--- src/rtl/ps2_scancode_receiver.sv ---
// PS/2 keyboard receiver: pin synchronisers, clock deglitch filter, 11-bit frame
// checker, E0/F0 prefix merging and a small scan-code FIFO with valid/ready output.
module ps2_scancode_receiver #(
  parameter int FILTER_LEN     = 8,
  parameter int TIMEOUT_CYCLES = 50000,
  parameter int FIFO_DEPTH     = 8,
  parameter int FIFO_AW        = 3
) (
  input  logic               clock,
  input  logic               reset,
  input  logic               ps2_clock,
  input  logic               ps2_data,
  output logic [7:0]         code_out,
  output logic               code_break,
  output logic               code_extended,
  output logic               code_valid,
  input  logic               code_ready,
  output logic [FIFO_AW:0]   fifo_count,
  output logic               parity_error,
  output logic               frame_error,
  output logic               overflow
);

  localparam int FLT_W = $clog2(FILTER_LEN) + 1;
  localparam int TO_W  = $clog2(TIMEOUT_CYCLES) + 1;

  typedef enum logic [1:0] {S_IDLE, S_DATA, S_PARITY, S_STOP} state_t;

  // ---------------------------------------------------------------------------
  // Input synchronisers: bit 0 = ps2_clock, bit 1 = ps2_data. Idle bus is high.
  // ---------------------------------------------------------------------------
  logic [1:0] pin_raw;
  logic [1:0] pin_sync;

  assign pin_raw = {ps2_data, ps2_clock};

  generate
    for (genvar gi = 0; gi < 2; gi++) begin : g_sync
      logic meta_reg;
      logic sync_reg;

      // Two-flop synchroniser for one asynchronous pin
      always_ff @(posedge clock) begin
        if (reset) begin
          meta_reg <= 1'b1;
          sync_reg <= 1'b1;
        end else begin
          meta_reg <= pin_raw[gi];
          sync_reg <= meta_reg;
        end
      end

      assign pin_sync[gi] = sync_reg;
    end
  endgenerate

  logic clk_sync;
  logic data_sync;

  assign clk_sync  = pin_sync[0];
  assign data_sync = pin_sync[1];

  // ---------------------------------------------------------------------------
  // Deglitch filter on the PS/2 clock and falling-edge strobe
  // ---------------------------------------------------------------------------
  logic              filt_clk_reg;
  logic [FLT_W-1:0]  filt_cnt_reg;
  logic              strobe_reg;

  // Accept a level change only after FILTER_LEN consecutive differing samples
  always_ff @(posedge clock) begin
    if (reset) begin
      filt_clk_reg <= 1'b1;
      filt_cnt_reg <= '0;
      strobe_reg   <= 1'b0;
    end else begin
      strobe_reg <= 1'b0;
      if (clk_sync != filt_clk_reg) begin
        if (filt_cnt_reg == FLT_W'(FILTER_LEN - 1)) begin
          filt_clk_reg <= clk_sync;
          filt_cnt_reg <= '0;
          // A toggle away from 1 is the falling edge that clocks a frame bit
          strobe_reg   <= filt_clk_reg;
        end else begin
          filt_cnt_reg <= filt_cnt_reg + 1'b1;
        end
      end else begin
        filt_cnt_reg <= '0;
      end
    end
  end

  // ---------------------------------------------------------------------------
  // Frame FSM
  // ---------------------------------------------------------------------------
  state_t            state_reg, state_next;
  logic [2:0]        bit_cnt_reg;
  logic [7:0]        shift_reg;
  logic              parity_reg;
  logic [TO_W-1:0]   to_cnt_reg;
  logic              timeout_hit;

  logic              frame_accept;
  logic              frame_parity_bad;
  logic              frame_stop_bad;
  logic              frame_timeout;

  assign timeout_hit = (state_reg != S_IDLE) &&
                       (to_cnt_reg == TO_W'(TIMEOUT_CYCLES - 1));

  // State register
  always_ff @(posedge clock) begin
    if (reset) begin
      state_reg <= S_IDLE;
    end else begin
      state_reg <= state_next;
    end
  end

  // Next-state logic: advances on strobe; a stalled partial frame falls back to IDLE
  always_comb begin
    state_next = state_reg;
    if (strobe_reg) begin
      case (state_reg)
        S_IDLE:   if (!data_sync) state_next = S_DATA;
        S_DATA:   if (bit_cnt_reg == 3'd7) state_next = S_PARITY;
        S_PARITY: state_next = S_STOP;
        S_STOP:   state_next = S_IDLE;
        default:  state_next = S_IDLE;
      endcase
    end else if (timeout_hit) begin
      state_next = S_IDLE;
    end
  end

  // Output logic: frame verdict on the stop-bit strobe, or timeout abandonment
  always_comb begin
    frame_accept     = 1'b0;
    frame_parity_bad = 1'b0;
    frame_stop_bad   = 1'b0;
    frame_timeout    = 1'b0;
    if (strobe_reg && state_reg == S_STOP) begin
      if (!data_sync) begin
        frame_stop_bad = 1'b1;
      end else if (^{shift_reg, parity_reg} != 1'b1) begin
        frame_parity_bad = 1'b1;
      end else begin
        frame_accept = 1'b1;
      end
    end else if (!strobe_reg && timeout_hit) begin
      frame_timeout = 1'b1;
    end
  end

  // Frame datapath: bit counter, LSB-first shifter, parity bit and inactivity timer
  always_ff @(posedge clock) begin
    if (reset) begin
      bit_cnt_reg <= '0;
      shift_reg   <= '0;
      parity_reg  <= 1'b0;
      to_cnt_reg  <= '0;
    end else begin
      if (strobe_reg || state_reg == S_IDLE || timeout_hit) begin
        to_cnt_reg <= '0;
      end else begin
        to_cnt_reg <= to_cnt_reg + 1'b1;
      end
      if (strobe_reg) begin
        case (state_reg)
          S_IDLE: bit_cnt_reg <= '0;
          S_DATA: begin
            shift_reg   <= {data_sync, shift_reg[7:1]};
            bit_cnt_reg <= bit_cnt_reg + 1'b1;
          end
          S_PARITY: parity_reg <= data_sync;
          default: ;
        endcase
      end
    end
  end

  // ---------------------------------------------------------------------------
  // Prefix merge and error pulses
  // ---------------------------------------------------------------------------
  logic pend_brk_reg;
  logic pend_ext_reg;
  logic push_req;
  logic frame_reject;

  assign frame_reject = frame_parity_bad | frame_stop_bad | frame_timeout;
  assign push_req     = frame_accept && (shift_reg != 8'hF0) && (shift_reg != 8'hE0);

  // Track pending F0/E0 prefixes; any rejected frame forgets them
  always_ff @(posedge clock) begin
    if (reset) begin
      pend_brk_reg <= 1'b0;
      pend_ext_reg <= 1'b0;
      parity_error <= 1'b0;
      frame_error  <= 1'b0;
    end else begin
      parity_error <= frame_parity_bad;
      frame_error  <= frame_stop_bad | frame_timeout;
      if (frame_reject) begin
        pend_brk_reg <= 1'b0;
        pend_ext_reg <= 1'b0;
      end else if (frame_accept) begin
        if (shift_reg == 8'hF0) begin
          pend_brk_reg <= 1'b1;
        end else if (shift_reg == 8'hE0) begin
          pend_ext_reg <= 1'b1;
        end else begin
          pend_brk_reg <= 1'b0;
          pend_ext_reg <= 1'b0;
        end
      end
    end
  end

  // ---------------------------------------------------------------------------
  // Code FIFO: {ext, brk, byte} entries, head shown combinationally
  // ---------------------------------------------------------------------------
  logic [9:0]          fifo_mem [FIFO_DEPTH];
  logic [FIFO_AW-1:0]  wr_ptr_reg;
  logic [FIFO_AW-1:0]  rd_ptr_reg;
  logic [FIFO_AW:0]    count_reg;
  logic                fifo_full;
  logic                do_pop;
  logic                do_push;
  logic [9:0]          head;

  assign fifo_full  = (count_reg == (FIFO_AW + 1)'(FIFO_DEPTH));
  assign code_valid = (count_reg != '0);
  assign do_pop     = code_valid && code_ready;
  assign do_push    = push_req && (!fifo_full || do_pop);
  assign fifo_count = count_reg;

  // Hide stale storage while empty so the outputs read zero
  assign head          = code_valid ? fifo_mem[rd_ptr_reg] : 10'd0;
  assign code_out      = head[7:0];
  assign code_break    = head[8];
  assign code_extended = head[9];

  // Storage write
  always_ff @(posedge clock) begin
    if (do_push) begin
      fifo_mem[wr_ptr_reg] <= {pend_ext_reg, pend_brk_reg, shift_reg};
    end
  end

  // Pointers, occupancy and the dropped-code pulse
  always_ff @(posedge clock) begin
    if (reset) begin
      wr_ptr_reg <= '0;
      rd_ptr_reg <= '0;
      count_reg  <= '0;
      overflow   <= 1'b0;
    end else begin
      overflow <= push_req && fifo_full && !do_pop;
      if (do_push) begin
        wr_ptr_reg <= wr_ptr_reg + 1'b1;
      end
      if (do_pop) begin
        rd_ptr_reg <= rd_ptr_reg + 1'b1;
      end
      case ({do_push, do_pop})
        2'b10:   count_reg <= count_reg + 1'b1;
        2'b01:   count_reg <= count_reg - 1'b1;
        default: count_reg <= count_reg;
      endcase
    end
  end

endmodule

--- config.mk ---
export PLATFORM = asap7
export DESIGN_NAME = ps2_scancode_receiver
export DESIGN_NICKNAME = d
export VERILOG_FILES = /design/src/rtl/ps2_scancode_receiver.sv
export SDC_FILE = /design/constraint.sdc
export NUM_CORES = 1
export LEC_CHECK = 0
export BUFFER_PORTS_ARGS = -buffer_cell BUFx4_ASAP7_75t_R
export CELL_PAD_IN_SITES_DETAIL_PLACEMENT = 0
export CELL_PAD_IN_SITES_GLOBAL_PLACEMENT = 2
export CORE_ASPECT_RATIO = 0.75
export CORE_MARGIN = 1.5
export CORE_UTILIZATION = 42
export CORNER = WC
export DETAILED_ROUTE_END_ITERATION = 10
export PLACE_DENSITY = 0.83
export SYNTH_ARGS = -nofsm -noshare
export SYNTH_HDL_FRONTEND = slang
export SYNTH_SLANG_ARGS = --single-unit
--- constraint.sdc ---
# times in ps, capacitances in fF
create_clock -name clock -period 620 [get_ports clock]
set_clock_uncertainty 5 [all_clocks]
set_input_delay 62 -clock clock [delete_from_list [all_inputs] [get_ports clock]]
set_output_delay 62 -clock clock [all_outputs]
set_load 1 [all_outputs]
==> out/metrics.yaml <==
status: "finished clean"
fin_setup_tns_ps: 0
setup_ws_ps: 19.7
avgRoutedWirePerCell_um: 1.99
power_density_nw_per_um2: 5250
cts_made_buffers: 17
synthArstFlopShare_pct: 0
synth_cells: 746
num-fill-cells: 1124
crit_buf_inv: 2
dp_slack_ps: 37.1
rsz0062_at_grt: "no"
cts_sinks: 139
holdPathStages: 3
first_iter_violations: 124
r2r_start: "shift_reg[6]"
cts_tree: "built"
slew_headroom_pct: 37.5
clockBufferDepth: 2
dieArea_um2: 330
cts_setup_buffers: 0
firstDrtPassIters: 4
overflow: 0
drive_gt1_share_pct: 34.0
grt_pass1_vias: 5639
arrival_ps: 533
yosys_warnings: 1
area_delta_synth_final_pct: 9.12
hold_viol: 0
fin_crit_ps: 600
reg2reg_to: "fifo_count[2]"
yosys_most_used_dff: "DFFHQNx1"
drv_slew: 0
synth_area_um2: 96.4
hold_path.class: "in -> reg"
fmax_ghz: 1.67
synth_fp_nets: 752
ys_types: 31
synth_area_leaders: "DFFHQNx1 (42%), NAND2x1 (10%), OA211x2 (6.0%)"
gp_congestion: 0.556
start_util_pct: 42.7
ys_seq_area_share_pct: 42.0
yosys_register_bits: 139
vias_per_cell: 7.14
synth.top_cell.area_share_pct: 42.0
grt_max_degree: 81
rows: 48
setup_viol: 0
max_stage_delay_ps: 106
instances_no_fill: 873
die_x_um: 20.5
clk_latency_ps: 125
antenna_cells: 0
ios: 23
cts.clk_slew.worst_paths_ps: 24
worstHoldEndpoint: "filt_clk_reg"
crit_type: "reg -> out"
grt_pass1_wl_um: 2790
vdd_drop_max_v: 0.00168
io_buffers: 22
drc: 0
largest_reg_flops: 80
dr_total_vias: 6232
dp.cells: 836
leakagePower_nw: 1500
grtUsageTotal_pct: 6.52
start_kind: "register"
worstPathCellList: "BUFx10 -> OA211x2 -> OR3x1 -> AND3x1 -> BUFx4"
cp.required_ps: 553
tightest_slew_ps: 200
core_region_area_um2: 226
worstHoldStart: "reset"
crit_path_top_delay_cell: "DFFHQNx3"
endpoint_kind: "output pin"
rrSetupSlack_ps: 39
syn_avg_cell_area_um2: 0.129
worst_hold_slack_ps: 11.3
hpwlAfterDp_um: 1180
yosys.area.top_type: "DFFHQNx1"
finalWirelength_um: 1740
cts_root_buf: "BUFx4"
die_y_um: 16.1
r2r_cells: 10
htreeDepth: 4
cp_max_fo: 80
ant_nets: 0
drv_cap: 0
nNetsFinal: 771
crit_family: "flip-flops"
final.period_utilization_pct: 96.8
[cell usage in the layout, fill, tap and decap left out, types with 2 or more instances in the layout]
cell / instances
BUFx3: 5
AND5x1: 2
XOR2x2: 5
NOR2x1: 7
XNOR2x2: 7
XNOR2x1: 3
INVx3: 4
AOI21x1: 40
OA211x2: 50
OR3x1: 44
INVx1: 76
OR4x1: 7
BUFx4: 23
OR5x1: 6
AND3x1: 37
NAND2x1: 114
AO221x1: 2
OAI21x1: 8
BUFx24: 3
BUFx4f: 2
OR2x2: 13
NOR3x1: 4
AOI211x1: 3
OA21x2: 50
AND4x1: 14
AO21x1: 5
AND2x2: 51
BUFx2: 28
DFFHQNx1: 138
BUFx10: 18
[cell families (layout without fill, tap and decap cells)]
logic type / Yosys count / count (layout) / synth area share [%]
buffers and inverters: 130 / 161 / 8.21
AND/OR/NAND/NOR: 300 / 300 / 28.1
XOR/XNOR: 15 / 15 / 2.54
AO/OA/AOI/OAI: 161 / 161 / 18.9
adder cells (fa/ha/maj): 1 / 1 / 0.212
flip-flops: 139 / 139 / 42.0
[Yosys cell counts (2+ instances only)]
cell type	count
AND2x2	51
AND3x1	37
AND4x1	14
AND5x1	2
AO21x1	5
AO221x1	2
AOI211x1	3
AOI21x1	40
BUFx2	41
BUFx3	5
BUFx6f	8
DFFHQNx1	139
INVx1	76
NAND2x1	114
NOR2x1	7
NOR3x1	4
OA211x2	50
OA21x2	50
OAI21x1	8
OR2x2	13
OR3x1	44
OR4x1	7
OR5x1	6
XNOR2x1	3
XNOR2x2	7
XOR2x2	5
[final cells by class]
class | count | area, um^2 | area share (%)
well taps | 96 | 2.80 | 2.66
multi-input cells | 477 | 48.0 | 45.6
clock buffers | 25 | 5.26 | 5.00
flip-flops and latches | 139 | 40.6 | 38.6
clock inverters | 6 | 0.510 | 0.485
repair buffers | 54 | 4.78 | 4.55
inverters | 76 | 3.32 | 3.16
[through the flow]
stage / power (mW) / instance area [um^2] / utilization (%)
finish: 0.553 / 105 / 46.5
floorplan: 0.297 / 96.4 / -
global route: 0.566 / 105 / 46.5
CTS: 0.554 / 105 / 46.5
global placement: 0.330 / 98.9 / 43.8
detailed placement: 0.331 / 98.9 / 43.8
[worst register-to-register path, stage delays in order, from the launching register on]
cell      delay, ps
DFFHQNx1         94
XNOR2x2          65
XNOR2x1          34
XNOR2x1          36
XNOR2x1          71
OA21x2           68
FAx1             33
OR3x1            55
NOR3x1           30
OA21x2           38
OA21x2           30
[routing by layer]
layer  wire [um]  part of all wire [%]  vias up  GRT usage (%)
M6             0                     0        0              0
M2           808                    46     3457           16.5
M5            26                   1.5        0           1.37
M3           806                    46      211           11.9
M1             -                     -     2525              -
M4            99                   5.7       39           1.97
M7             0                     0        -              0
[repair_timing]
action	CTS	global route
endpoints found under the setup margin	0	10
gates resized for setup	0	2
endpoints found under the hold margin	7	2
hold buffers	4	2
[where the power goes]
part | switching, mW | internal (mW) | leakage, nW
sequential | 0.00377 | 0.216 | 385
clock | 0.0859 | 0.143 | 117
combinational | 0.0488 | 0.0539 | 1000
[how the worst max path moves through the flow]
stage / start / endpoint / cells past startpoint
after floorplan: shift_reg[5] / fifo_count[2] / 12
after global placement: shift_reg[5] / fifo_count[2] / 10
after detailed placement: shift_reg[5] / fifo_count[2] / 10
after CTS: register / code_out[2] / 6
after global routing: register / code_out[2] / 5
final: register / code_out[1] / 5
No activity file was read; power rests on OpenSTA's default activity.
